--- config.mk ---
export PLATFORM = asap7
export DESIGN_NAME = uart_rx_sampler
export DESIGN_NICKNAME = d
export VERILOG_FILES = /design/src/rtl/uart_rx_sampler.sv
export SDC_FILE = /design/constraint.sdc
export NUM_CORES = 1
export LEC_CHECK = 0
export BUFFER_PORTS_ARGS = -buffer_cell BUFx2_ASAP7_75t_R
export CAP_MARGIN = 25
export CORE_MARGIN = 3
export CORE_UTILIZATION = 60
export CORNER = WC
export CTS_CLUSTER_DIAMETER = 30
export DETAILED_ROUTE_END_ITERATION = 10
export PLACE_DENSITY = 0.82
export SLEW_MARGIN = 15
export SYNTH_ARGS = -nofsm -noshare
export SYNTH_HDL_FRONTEND = slang
export SYNTH_SLANG_ARGS = --single-unit
--- constraint.sdc ---
# times in ps, capacitances in fF
create_clock -name i_clk -period 790 [get_ports i_clk]
set_input_delay 118.5 -clock i_clk [delete_from_list [all_inputs] [get_ports i_clk]]
set_output_delay 118.5 -clock i_clk [all_outputs]
set_load 10 [all_outputs]
--- src/rtl/uart_rx_sampler.sv ---
// 8N1 oversampling UART receiver: 2-flop input synchronizer, start-bit glitch
// rejection, 3-sample majority vote per bit, one-cycle valid / framing-error pulses.
module uart_rx_sampler #(
    parameter int CLK_FREQ   = 25000000,
    parameter int BAUD       = 115200,
    parameter int OVERSAMPLE = 16
) (
    input  logic       i_clk,
    input  logic       i_rst,
    input  logic       i_in,
    output logic [7:0] o_data,
    output logic       o_valid,
    output logic       o_frame_err,
    output logic       o_busy
);

    localparam int DIV   = CLK_FREQ / (BAUD * OVERSAMPLE);
    localparam int DIV_W = (DIV > 1) ? $clog2(DIV) : 1;
    localparam int OS_W  = $clog2(OVERSAMPLE);

    localparam logic [DIV_W-1:0] DIV_LAST = DIV_W'(DIV - 1);
    localparam logic [OS_W-1:0]  OS_LAST  = OS_W'(OVERSAMPLE - 1);
    localparam logic [OS_W-1:0]  SAMP_A   = OS_W'(OVERSAMPLE / 2 - 1);
    localparam logic [OS_W-1:0]  SAMP_B   = OS_W'(OVERSAMPLE / 2);
    localparam logic [OS_W-1:0]  SAMP_C   = OS_W'(OVERSAMPLE / 2 + 1);

    generate
        if (DIV < 1) begin : g_bad_div
            $error("uart_rx_sampler: CLK_FREQ/(BAUD*OVERSAMPLE) must be >= 1");
        end
        if ((OVERSAMPLE < 4) || (OVERSAMPLE % 2 != 0)) begin : g_bad_os
            $error("uart_rx_sampler: OVERSAMPLE must be even and >= 4");
        end
    endgenerate

    typedef enum logic [2:0] {
        S_IDLE  = 3'd0,
        S_START = 3'd1,
        S_DATA  = 3'd2,
        S_STOP  = 3'd3,
        S_BREAK = 3'd4
    } state_t;

    state_t           r_state;
    logic             r_sync1;
    logic             r_sync2;
    logic [DIV_W-1:0] r_div_cnt;
    logic [OS_W-1:0]  r_os_cnt;
    logic [2:0]       r_bit_idx;
    logic [1:0]       r_samp;
    logic [7:0]       r_shreg;
    logic [7:0]       r_data;
    logic             r_valid;
    logic             r_frame_err;

    state_t           w_state_nxt;
    logic [DIV_W-1:0] w_div_nxt;
    logic [OS_W-1:0]  w_os_nxt;
    logic [2:0]       w_bit_idx_nxt;
    logic [1:0]       w_samp_nxt;
    logic [7:0]       w_shreg_nxt;
    logic [7:0]       w_data_nxt;
    logic             w_valid_nxt;
    logic             w_frame_err_nxt;

    logic             w_rx;
    logic             w_tick;
    logic             w_os_wrap;
    logic             w_decide;
    logic             w_majority;

    assign w_rx       = r_sync2;
    assign w_tick     = (r_div_cnt == DIV_LAST);
    assign w_os_wrap  = w_tick && (r_os_cnt == OS_LAST);
    assign w_decide   = w_tick && (r_os_cnt == SAMP_C);
    // The third vote is the live synchronized sample taken on the decision tick.
    assign w_majority = (r_samp[0] & r_samp[1]) | (r_samp[0] & w_rx) | (r_samp[1] & w_rx);

    always_comb begin
        w_state_nxt     = r_state;
        w_div_nxt       = w_tick ? '0 : r_div_cnt + 1'b1;
        w_os_nxt        = r_os_cnt;
        w_bit_idx_nxt   = r_bit_idx;
        w_samp_nxt      = r_samp;
        w_shreg_nxt     = r_shreg;
        w_data_nxt      = r_data;
        w_valid_nxt     = 1'b0;
        w_frame_err_nxt = 1'b0;

        if (w_tick) begin
            w_os_nxt = w_os_wrap ? '0 : r_os_cnt + 1'b1;
            if (r_os_cnt == SAMP_A) w_samp_nxt[0] = w_rx;
            if (r_os_cnt == SAMP_B) w_samp_nxt[1] = w_rx;
        end

        case (r_state)
            S_IDLE: begin
                // Counters are held at zero so the bit grid is phase-aligned to the start edge.
                w_div_nxt = '0;
                w_os_nxt  = '0;
                if (!w_rx) w_state_nxt = S_START;
            end
            S_START: begin
                if (w_decide && w_majority) begin
                    w_state_nxt = S_IDLE;
                end else if (w_os_wrap) begin
                    w_state_nxt   = S_DATA;
                    w_bit_idx_nxt = 3'd0;
                end
            end
            S_DATA: begin
                if (w_decide) w_shreg_nxt[r_bit_idx] = w_majority;
                if (w_os_wrap) begin
                    if (r_bit_idx == 3'd7) w_state_nxt = S_STOP;
                    else                   w_bit_idx_nxt = r_bit_idx + 3'd1;
                end
            end
            S_STOP: begin
                // Leave at mid stop bit so a start bit that follows with no gap is caught.
                if (w_decide) begin
                    if (w_majority) begin
                        w_data_nxt  = r_shreg;
                        w_valid_nxt = 1'b1;
                        w_state_nxt = S_IDLE;
                    end else begin
                        w_frame_err_nxt = 1'b1;
                        w_state_nxt     = S_BREAK;
                    end
                end
            end
            S_BREAK: begin
                if (w_rx) w_state_nxt = S_IDLE;
            end
            default: begin
                w_state_nxt = S_IDLE;
            end
        endcase
    end

    always_ff @(posedge i_clk) begin
        if (i_rst) begin
            r_state     <= S_IDLE;
            r_sync1     <= 1'b1;
            r_sync2     <= 1'b1;
            r_div_cnt   <= '0;
            r_os_cnt    <= '0;
            r_bit_idx   <= 3'd0;
            r_samp      <= 2'b00;
            r_shreg     <= 8'h00;
            r_data      <= 8'h00;
            r_valid     <= 1'b0;
            r_frame_err <= 1'b0;
        end else begin
            r_state     <= w_state_nxt;
            r_sync1     <= i_in;
            r_sync2     <= r_sync1;
            r_div_cnt   <= w_div_nxt;
            r_os_cnt    <= w_os_nxt;
            r_bit_idx   <= w_bit_idx_nxt;
            r_samp      <= w_samp_nxt;
            r_shreg     <= w_shreg_nxt;
            r_data      <= w_data_nxt;
            r_valid     <= w_valid_nxt;
            r_frame_err <= w_frame_err_nxt;
        end
    end

    assign o_data      = r_data;
    assign o_valid     = r_valid;
    assign o_frame_err = r_frame_err;
    assign o_busy      = (r_state != S_IDLE);

endmodule
==> results of run 1 <==
[final cells by class]
class / instances / share of cell area (%)
repair buffers: 13 / 3.46
well taps: 46 / 4.90
multi-input cells: 124 / 45.8
clock buffers: 8 / 2.29
inverters: 32 / 5.22
flip-flops and latches: 36 / 38.3
[flip-flops by register name, summed over array words and instances (netlist names)]
name         cells
r_samp           2
o_frame_err      1
r_os_cnt         4
r_sync1          1
r_shreg          8
r_bit_idx        3
r_div_cnt        4
o_valid          1
r_sync2          1
o_data           8
r_state          3
[layer usage]
metal | share of wire [%] | track usage (%) | vias up
M1 | - | - | 697
M2 | 40 | 6.61 | 860
M3 | 51 | 6.74 | 72
M4 | 7.5 | 1.41 | 9
M5 | 1.4 | 0.744 | 0
M6 | 0 | 0 | 0
M7 | 0 | 0 | -
[cells in the final DEF, fill, tap and decap left out, drive strengths merged, types with 2 or more instances in the layout]
cell type,count
AND2,4
AND3,12
AO21,9
AOI21,4
AOI211,2
BUF,21
DFFHQN,36
INV,32
NAND2,18
NOR2,4
OA21,2
OA211,14
OAI21,14
OR2,8
OR3,20
OR4,3
OR5,2
XOR2,3
[where the power goes]
| group | internal (W) | switching [W] |
|---|---|---|
| clock | 0.00000875 | 0.0000131 |
| combinational | 0.00000692 | 0.0000105 |
| sequential | 0.0000448 | 0.00000308 |
[critical path, stage by stage, from the launching register on]
cell                  delay (ps)
DFFHQNx1_ASAP7_75t_R         115
INVx2_ASAP7_75t_R             33
OR5x1_ASAP7_75t_R            102
OR2x2_ASAP7_75t_R             55
OR3x1_ASAP7_75t_R            118
NAND2x1_ASAP7_75t_R           40
OA211x2_ASAP7_75t_R           47
[final timing paths]
check / start / cells after the start / slack (ps) / endpoint
min reg2reg: r_sync1 / 1 / 68 / r_sync2
max reg2reg: r_div_cnt[1] / 6 / 255 / o_data[5]
min: i_rst / 2 / 68 / r_bit_idx[1]
max: r_div_cnt[1] / 6 / 255 / o_data[5]
[logic make-up after synthesis]
logic type | after synthesis
xor gates and xnor gates | 3
DFF | 36
and+or+nand+nor | 74
AOI/OAI and AO/OA | 47
buffers and inverters | 54
[through the flow]
| step | hold WS, ps | setup WS, ps |
|---|---|---|
| after floorplan | 67.4 | 297 |
| after global placement | 68.8 | 282 |
| after detailed placement | 68.4 | 266 |
| after CTS | 68.1 | 256 |
| after global routing | 63.3 | 231 |
| final | 68.0 | 255 |
==> flow_results.org, run 1 <==
** Placed design
- The congestion estimate from routability-driven global placement came to 0.507.
- Port buffering added 13 buffers.
- Area after detailed placement :: 26.8 µm²
- Once placement completed, the tool counted placed cells totaling 251.
- Detailed placement finished with a half-perimeter wire length of 327 µm.

** Power
- Design Power :: 0.0000875 W
- Total power density per cell area :: 3200 nW/µm²
- The analysis attributes to cell leakage a power of 358 nW.
- IR analysis of the VDD net gives a maximum drop of 1.35 mV.

** Synth
- Fraction of synthesized cell area in xor and xnor cells :: 1.81%
- Synthesized area per cell :: 0.124 µm²
- Netlist Area Pre-Place :: 26.5 µm²
- Cells after synthesis :: 214
- Of the total synthesized cell area, the portion taken by AND, OR, NAND and NOR gates is 25.5%.
- The most common cell in the synthesized netlist is DFFHQNx1_ASAP7_75t_R.
- For this run, the number of Yosys warnings is 1.
- Main synth FF type :: DFFHQNx1_ASAP7_75t_R
- Combinational family with the most area after synthesis :: simple AND/OR/NAND/NOR gates
- Register area share after synthesis :: 39.6%
- Of all flip-flops after synthesis, the portion carrying an async set or reset was 0%.
- Synth Register Bits :: 36
- The biggest area contributor in the post-synthesis netlist is DFFHQNx1_ASAP7_75t_R.
- Top post-synthesis cells by area :: DFFHQNx1_ASAP7_75t_R, OR3x1_ASAP7_75t_R, OA211x2_ASAP7_75t_R
- The synthesized netlist devotes 20.1% of its cell area to compound gates.
- Number of library cell types mapped by synthesis :: 28
- Cell types with the highest counts after synthesis :: DFFHQNx1_ASAP7_75t_R, INVx1_ASAP7_75t_R, OR3x1_ASAP7_75t_R
- Share of synthesized cell area in full adder, half adder and majority cells :: 0%
- Nets in the synthesized netlist :: 217
- The share of synthesized area in the top cell type comes to 39.6%.

** Cells and area
- Across the whole layout, storage elements account for 10.5 µm².
- Proportion of layout cells with a drive suffix above 1 :: 25.8%
- Measured on the finished design, the core utilization comes to 67.0%.
- The net count of the finished layout is 215.
- Combined area of the multi-input logic cells :: 12.6 µm²
- Once layout is complete, the cells apart from fillers number 259.
- Filler Cells Inserted :: 204
- Layout-stage area growth over the synthesis result :: 3.30%
- Summing all non-filler instances in the final layout gives an area of 27.4 µm².
- Antenna fix cells :: 0

** Setup path
- For the worst setup path, the data arrival time is 589 ps.
- Worst setup path category :: reg -> reg
- CP endpoint kind :: flip-flop
- Critical Path Source Type :: flip-flop
- Along the worst path, the maximum fanout reaches 17.
- STA puts the critical path data required time at 844 ps.

** CTS
- Number of sinks handled by clock tree synthesis :: 36
- For this design, the CTS-stage hold fixing added 0 buffers.
- The tree is rooted in a BUFx2_ASAP7_75t_R.
- Clock buffer depth :: 2
- Reg clk slew, reported paths :: 51 ps
- At the later pin of the worst-skew pair, clock insertion delay measures 77 ps.
- Buffers added to address setup during post-CTS repair amount to 0.
- Number of buffers created by CTS :: 5
- Level count of the clock H-tree :: 2
- After clock tree synthesis, the repair step resized 0 gates.
- TritonCTS built the clock tree.

** Die
- The region available for standard cell placement spans 40.9 µm².
- Row Count :: 23
- Starting Density :: 64.8%
- The die is 12.6 µm tall.
- Die ar. :: 160 µm²
- The die is 12.6 µm wide.
- Pin placement for this block handled 14 I/O pins.

** GRT
- Wire length of the first global-routing pass :: 699 µm
- The via count of the first global-routing pass is 1575.
- Remaining Overflow, GRT :: 0
- Across every metal layer, demand over resource in global routing totals 3.22%.
- Entering global routing, the biggest net connects 25 pins.

** Timing
- Pins over their slew limit :: 0
- Slew HR :: 25.9%
- Fin. Hold Viols :: 0
- The final critical path takes up 67.7% of the cycle.
- Clock skew on the completed layout was measured at 7.55 ps.
- Actual slew at the worst max-slew pin :: 237 ps
- For this run, the top clock speed supported by timing is 1870 MHz.
- Total Neg Setup Slack :: 0 ps
- RSZ-0062 raised after global routing :: false
- For the finished layout, the period the worst path requires is 535 ps.
- Final setup vio count :: 0

** Route
- Summed over all nets, wire length on M4 after detailed routing comes to 31 µm.
- The detail route stage leaves a number of antenna-violating nets equal to 0.
- Detailed routing inserted a total of 1638 vias.
- Via/cell ratio :: 6.32
- The first TritonRoute pass finished after 3 iterations.
- The routed design has 415 µm of wire.
- Initial DRC Count :: 50
- Routed M2 length :: 165 µm
- Dividing the detail-routed wire length by the instance count gives 1.60 µm.
- Count of unresolved DRC violations after routing :: 0
- Routed M3 length :: 213 µm

** Outcome
- The run finished with clean final reports.

** Flow run
- The tool flagged a number of max-cap violations equal to 0.

** Min path
- The path class of the tightest hold or removal check is in -> reg.
(Power assumes the default switching activity.)
==> inputs of run 2 (changes only) <==
==> constraint.sdc (replaced) <==
# times in ps, capacitances in fF
create_clock -name i_clk -period 555 [get_ports i_clk]
set_input_delay 83.25 -clock i_clk [delete_from_list [all_inputs] [get_ports i_clk]]
set_output_delay 83.25 -clock i_clk [all_outputs]
set_load 10 [all_outputs]
==> run 2 against run 1 <==
  * Worst setup slack worse by 200 ps
  * Sequential share of layout area is 0.82 points lower
  * Non-clock buffer count is 2 higher
  * Register-to-register slack worse by 200 ps
  * Clock power is 120% higher
  * Worst hold slack worse by 36 ps
  * Fmax is 5.9% higher
  * Via count is 3.3% higher
  * Die area stayed put
  * Routed wire length is 1.9% higher
==> flow_results.org, run 2 (synthesized netlist as in run 1, its figures left out) <==
** Power
- Sequential cell fraction of total power :: 47.9%
- Largest voltage drop on the vdd net :: 2.55 mV
- In this run the static leakage power is 372 nW.
- Clock power frac :: 34.2%
- The analysis attributes to net switching a power of 0.0000404 W.
- Internal power :: 0.000102 W
- Combinational fraction of design power :: 17.9%
- Total power density per cell area :: 5080 nW/µm²
- Net switching is 28.4% of the power.

** Outcome
- The run finished with clean final reports.

** Placed design
- Summed over all nets, the half-perimeter wirelength after detailed placement is 326 µm.
- Global placement routability congestion :: 0.495
- In this run the tool buffered the top-level ports with 13 buffer cells.
- Number of cells in the design after placement :: 253

** Timing
- Setup violations remaining at the end of the flow were counted as 0.
- The number of max-slew violations in the final report is 0.
- Headroom to the max-slew limit came out at 32.2%.
- Setup repair after global routing left no endpoint under its margin.
- For the pin with the worst max-slew slack, the measured transition is 217 ps.
- Static timing analysis puts the maximum clock frequency at 1980 MHz.
- Fin. Hold Viols :: 0
- Total Neg Setup Slack :: 0 ps
- After layout, the worst path uses 90.9% of the clock period.
- On the final layout, the worst clock skew is 8.69 ps.
- Shortest clock period the worst path allows after layout :: 505 ps

** CTS
- Clock latency on the worst-skew pair, taken at its later pin, is 79 ps.
- In this run, CTS created clock tree buffers numbering 5.
- The root buffer cell chosen for the clock tree is BUFx2_ASAP7_75t_R.
- After clock tree synthesis, the repair step resized 0 gates.
- Buffers inserted during post-CTS setup optimization :: 0
- Level count of the clock H-tree :: 2
- TritonCTS clock tree :: done
- Counting every sink on the clock net gives 36.
- Reg clk slew, reported paths :: 55 ps
- Clock buffer depth :: 2
- # hold bufs at CTS :: 0

** GRT
- Wire length of the first global-routing pass :: 703 µm
- Vias in the first global route :: 1585
- Entering global routing, the biggest net connects 24 pins.
- Global routing consumed, over all layers together, 3.24% of the routing resources.
- Remaining Overflow, GRT :: 0

** Min path
- Along the worst hold path, the cell count comes to 2.
- Hold Path End :: r_sync1
- The tightest min-delay check is of the in -> reg type.
- Launch instance of the worst min-delay path :: i_in

** Route
- The pre-antenna-repair detailed-routing pass consisted of 3 iterations.
- The count of nets left with antenna violations once routing finished came out at 0.
- Summed over all nets, wire length on M3 after detailed routing comes to 221 µm.
- Routed M2 length :: 163 µm
- Summed over all layers, the routed wires come to 423 µm.
- Summed over all nets, wire length on M4 after detailed routing comes to 31 µm.
- Via count of the routed design :: 1692
- Average routed wire per standard cell :: 1.62 µm
- Count of unresolved DRC violations after routing :: 0
- Initial DRC Count :: 21
- In the routed layout, each cell is associated on average with a via count of 6.48.

** Cells and area
- Antenna fix cells :: 0
- Most common cell after layout, fill and taps aside :: DFFHQNx1_ASAP7_75t_R
- The library cells used most frequently in the layout, excluding fill and tap cells, are DFFHQNx1_ASAP7_75t_R, INVx1_ASAP7_75t_R, BUFx2_ASAP7_75t_R.
- Layout-stage area growth over the synthesis result :: 5.55%
- Of the cells placed in the final design, the portion with a size suffix greater than 1 is 26.5%.
- After the last flow step, the layout net total stands at 217.
- Final std cells w/o fill :: 261

** Die
- Die Width :: 12.6 µm
- During I/O placement, the number of pins put on the boundary was 14.
- Once the floorplan was initialized, standard cells occupied 64.8% of the core.
- Die ar. :: 160 µm²
- The total area inside the core boundary comes to 40.9 µm².
- DIE HEIGHT :: 12.6 µm
- The floorplan has 23 rows.

** Setup path
- The worst register-to-register path has a depth of 6.
- Worst path cell trace :: INVx2 > OR5x1 > OR2x2 > OR3x1 > NAND2x1 > OA211x2
- For the worst setup path, the data arrival time is 560 ps.
- The worst register-to-register path has a setup slack of 50 ps.
- The critical path is of the reg -> reg type.
- Worst setup startpoint :: r_div_cnt[1]
- On the worst path, the slowest cell contributes a delay of 117 ps.
- At the worst endpoint, the required time is 610 ps.
- Of all nets on the critical path, the largest fanout is 17.
- The worst register-to-register path ends at o_data[1].
- STA classifies the critical path startpoint as a flip-flop.
- In this run the critical register-to-register path is launched from r_div_cnt[1].
- CP endpoint kind :: flip-flop
- Max stage delay cell, worst path :: OR3x1_ASAP7_75t_R

** Flow run
- Across the run, the number of max-cap violations was 0.
==> run 2: changes by cell type in the layout (fill, tap and decap cells not counted) <==
cell / before / now
BUFx10_ASAP7_75t_R: 0 / 1
BUFx24_ASAP7_75t_R: 0 / 1
BUFx4f_ASAP7_75t_R: 1 / 0
INVx3_ASAP7_75t_R: 0 / 1
==> run 2: layer usage <==
layer	track usage (%)	vias up	part of all wire (%)
M1	-	701	-
M2	6.49	915	39
M3	6.93	65	52
M4	1.54	11	7.3
M5	0.669	0	1.4
M6	0	0	0
M7	0	-	0
==> run 2: how the worst max path moves through the flow <==
stage	slack, ps	end	cells after the start
floorplan	62	o_data[4]	9
global placement	75	o_data[5]	6
detailed placement	65	o_data[0]	6
CTS	50	o_data[1]	6
global route	33	o_data[1]	6
finish	50	o_data[1]	6
==> run 2: critical path: cells and delay by family (launching register included) <==
family                 cells  cell delay [ps]
AO/OA/AOI/OAI              1               45
buffers and inverters      1               33
flip-flops                 1              116
AND/OR/NAND/NOR            4              284
==> run 2: stage by stage <==
stage | utilization [%] | power (W) | hold slack, ps | cell area (µm²) | setup WS, ps
finish | 68.4 | 0.000142 | 31.9 | 28.0 | 50.3
detailed placement | 65.8 | 0.0000961 | 69.2 | 26.9 | 65.0
global route | 68.4 | 0.000145 | 28.5 | 28.0 | 33.0
floorplan | - | 0.0000930 | 67.4 | 26.5 | 62.1
CTS | 68.4 | 0.000142 | 31.3 | 28.0 | 50.1
global placement | 65.8 | 0.0000955 | 68.9 | 26.9 | 75.3
==> run 2: area by class of cell <==
class / instances / area (µm²)
Fill cell: 209 / 12.9
Clock buffer: 7 / 1.01
Multi-Input combinational cell: 124 / 12.6
Tap cell: 46 / 1.34
Sequential cell: 36 / 10.5
Clock inverter: 1 / 0.0729
Inverter: 32 / 1.43
Timing Repair Buffer: 15 / 1.09
==> run 2: power groups by stage <==
stage / clock [W] / sequential [W] / combinational, W
6_report: 0.0000487 / 0.0000682 / 0.0000254
5_1_grt: 0.0000504 / 0.0000686 / 0.0000264
4_1_cts: 0.0000489 / 0.0000683 / 0.0000253
3_5_place_dp: 0 / 0.0000710 / 0.0000252
3_3_place_gp: 0 / 0.0000708 / 0.0000247
2_1_floorplan: 0 / 0.0000695 / 0.0000235
==> inputs of run 3 (changes only) <==
--- a/config.mk
+++ b/config.mk
@@ -5,6 +5,7 @@
 export SDC_FILE = /design/constraint.sdc
 export NUM_CORES = 1
 export LEC_CHECK = 0
+export ABC_AREA = 1
 export BUFFER_PORTS_ARGS = -buffer_cell BUFx2_ASAP7_75t_R
 export CAP_MARGIN = 25
 export CORE_MARGIN = 3
@@ -12,6 +13,7 @@
 export CORNER = WC
 export CTS_CLUSTER_DIAMETER = 30
 export DETAILED_ROUTE_END_ITERATION = 10
+export GPL_TIMING_DRIVEN = 1
 export PLACE_DENSITY = 0.82
 export SLEW_MARGIN = 15
 export SYNTH_ARGS = -nofsm -noshare
==> run 3 against run 2 <==
  * Non-clock buffer count decreased by 1
  * Via count rose by 1.8%
  * Worst setup slack better by 68 ps
  * Clock power decreased by 16%
  * Area after synthesis is 6.4% higher
  * Synthesized cell count is 3.7% higher
  * Highest routed layer unchanged
  * Clock-buffer cell count unchanged
  * Cell area is 9.9% higher
==> flow_results.org, run 3 <==
** Placed design
- Area after detailed placement :: 29.9 µm²
- Estimated wirelength of the detail-placed design :: 338 µm
- Global placement routability congestion :: 0.517
- Total of buffers placed on input and output ports :: 13
- Before CTS, the worst setup slack after placement is 152 ps.

** Min path
- Worst hold path stage count :: 2
- The startpoint identified for the worst hold timing path is i_in.
- Hold Path End :: r_sync1
- Hold crit path type :: in -> reg

** Synth
- The share of the Yosys chip area taken by registers is 37.2%.
- The number of nets handed over by synthesis was 225.
- Cells after synthesis :: 222
- After synthesis, the netlist uses 29 different library cells.
- Of the post-synthesis cell area, the dominant cell type holds 37.2%.
- Of all cell types, the one taking the most synthesized area is DFFHQNx1_ASAP7_75t_R.
- Counting flops and latches in the post-synthesis netlist gives 36.
- Top post-synthesis cells by area :: DFFHQNx1_ASAP7_75t_R, AOI21x1_ASAP7_75t_R, NAND2x1_ASAP7_75t_R
- Netlist Area Pre-Place :: 28.2 µm²
- Among all flip-flop cells after synthesis, the most frequent one is DFFHQNx1_ASAP7_75t_R.
- For this run, asynchronously set or reset flops after synthesis account for 0%.
- DFFHQNx1_ASAP7_75t_R is the most common cell in the netlist.
- Sorting the synthesized cells by how often they occur yields DFFHQNx1_ASAP7_75t_R, INVx1_ASAP7_75t_R, AOI21x1_ASAP7_75t_R.
- Synth Warn # :: 1
- After synthesis, the mean cell area works out to 0.127 µm².

** Setup path
- CP endpoint kind :: output pin
- The endpoint identified for the worst register-to-register timing path is r_bit_idx[2].
- Data required time of the critical path :: 472 ps
- R2r setup slk :: 148 ps
- Worst setup path category :: reg -> out
- R2r startpoint :: r_state[1]
- Signal arrival time at the worst endpoint :: 354 ps
- In this run the worst path has a maximum fanout of 6.
- Counting cells, the worst reg-to-reg path comes to 7.
- Critical Path Source Type :: flip-flop

** Timing
- In this run the tightest slew margin relative to its limit is 55.3%.
- For the final routed database, the setup TNS stands at 0 ps.
- The number of endpoints with negative hold slack in the final report came to 0.
- Tcrit/Tclk final :: 78.8%
- RSZ-0062 raised after global routing :: false
- Pins over their slew limit :: 0
- Across all setup checks in the final design, the least slack found is 118 ps.
- Worst setup skew after layout :: 8.51 ps
- Final setup vio count :: 0
- Top achievable clock speed :: 2290 MHz
- For the pin with the worst max-slew slack, the measured transition is 143 ps.
- Shortest clock period the worst path allows after layout :: 437 ps

** CTS
- Clock buffer depth :: 2
- Buffers inserted during post-CTS setup optimization :: 0
- CTS built an H-tree with a depth of 2.
- After clock tree synthesis, the repair step resized 0 gates.
- Number of sinks handled by clock tree synthesis :: 36
- Root buffer selected by CTS :: BUFx2_ASAP7_75t_R
- # hold bufs at CTS :: 0
- Clock-pin slew was measured on the worst setup and hold paths at 54 ps.
- TritonCTS clock tree :: done
- Insertion delay to the later sink of the worst-skew pair :: 79 ps
- The number of clock buffers added by TritonCTS is 5.

** Power
- The analysis attributes to cell leakage a power of 386 nW.
- The worst-case IR drop observed on VDD is 1.37 mV.
- Total power density per cell area :: 4680 nW/µm²

** Cells and area
- Filler Cells Inserted :: 243
- Antenna fix cells :: 0
- The final layout contains 238 nets.
- Of the cells placed in the final design, the portion with a size suffix greater than 1 is 31.4%.
- Layout-stage area growth over the synthesis result :: 9.04%
- Once layout is done, the placed cells without fillers occupy 30.8 µm².
- The library cell used most frequently in the layout, excluding fill and tap cells, is DFFHQNx1_ASAP7_75t_R.
- Final core utilization :: 69.8%
- Commonest non-fill, non-tap cells in the layout :: DFFHQNx1_ASAP7_75t_R, INVx1_ASAP7_75t_R, AOI21x1_ASAP7_75t_R

** Route
- Remaining antenna violation count after routing :: 0
- For this block, wires on M2 add up to 178 µm.
- Dividing the detail-routed wire length by the instance count gives 1.48 µm.
- Via count of the routed design :: 1723
- Detailed routing placed a total of 199 µm of wire on M3.
- For this block, the routed nets add up to 419 µm of wire.
- Wire segments on M4 add up to 27 µm in the final route.
- Dividing the detail-routed via count by the number of cells gives 6.07.
- The pre-antenna-repair detailed-routing pass consisted of 4 iterations.
- Initial DRC Count :: 43
- Count of unresolved DRC violations after routing :: 0

** GRT
- Entering global routing, the biggest net connects 21 pins.
- Remaining Overflow, GRT :: 0
- Wire length of the first global-routing pass :: 727 µm
- Vias in the first global route :: 1634
- Global routing used 3.30% of the available tracks across all layers.

** Die
- The die covers 165 µm².
- DIE HEIGHT :: 12.9 µm
- Number of top-level pins :: 14
- Row Count :: 24
- The die is 12.9 µm wide.
- The region available for standard cell placement spans 44.1 µm².
- Starting Density :: 64.0%

** Flow run
- Max-cap viol count :: 0

** Outcome
- The run finished with clean final reports.
[run 3: how the worst max path moves through the flow]
stage                     slack (ps)            to       start
after global placement           152  r_bit_idx[0]  r_state[1]
after floorplan                  154  r_div_cnt[3]  r_state[2]
after detailed placement         152  r_bit_idx[0]  r_state[1]
after global routing             100        o_busy  r_state[2]
final                            118        o_busy  r_state[2]
after CTS                        112        o_busy  r_state[2]
[run 3: cell families (layout without fill, tap and decap cells)]
kind of cell,Yosys count,count (layout),synth area share (%)
buffers and inverters,42,56,8.63
xor gates and xnor gates,1,1,0.568
adders and majority gates,1,1,0.465
and+or+nand+nor,89,89,33.2
AOI/OAI and AO/OA,53,53,19.9
DFF,36,36,37.2
[run 3: stage by stage]
step	total power, W	hold WS (ps)	cells
2_1_floorplan	0.000103	67.4	222
3_5_place_dp	0.000106	68.6	276
4_1_cts	0.000145	29.9	284
3_3_place_gp	0.000106	67.7	276
6_report	0.000144	32.0	284
5_1_grt	0.000149	25.5	284
[run 3: cell type report]
cell class                      instances  area (µm²)  share of cell area, %
Inverter                               34        1.69                   5.50
Tap cell                               48        1.40                   4.55
Sequential cell                        36        10.5                   34.1
Multi-Input combinational cell        144        15.3                   49.7
Timing Repair Buffer                   14        1.02                   3.32
Clock buffer                            7       0.773                   2.51
Clock inverter                          1       0.102                  0.332
[run 3: power breakdown]
part | leakage (nW) | internal [W] | total [W] | switching, W
Combinational | 279 | 0.0000142 | 0.0000372 | 0.0000226
Sequential | 92.3 | 0.0000633 | 0.0000660 | 0.00000255
Clock | 15.0 | 0.0000200 | 0.0000409 | 0.0000209
[run 3: worst max-delay path, cell delays in order, from the launching register on]
cell	delay, ps
DFFHQNx1_ASAP7_75t_R	113
AND2x2_ASAP7_75t_R	59
NAND2x1_ASAP7_75t_R	32
BUFx2_ASAP7_75t_R	70
[run 3: routing by layer]
| layer | up-vias | share of wire [%] | track usage [%] |
|---|---|---|---|
| M1 | 734 | - | - |
| M2 | 911 | 42 | 7.36 |
| M3 | 63 | 47 | 6.40 |
| M4 | 15 | 6.4 | 1.03 |
| M5 | 0 | 3.1 | 1.17 |
| M6 | 0 | 0 | 0 |
| M7 | - | 0 | 0 |
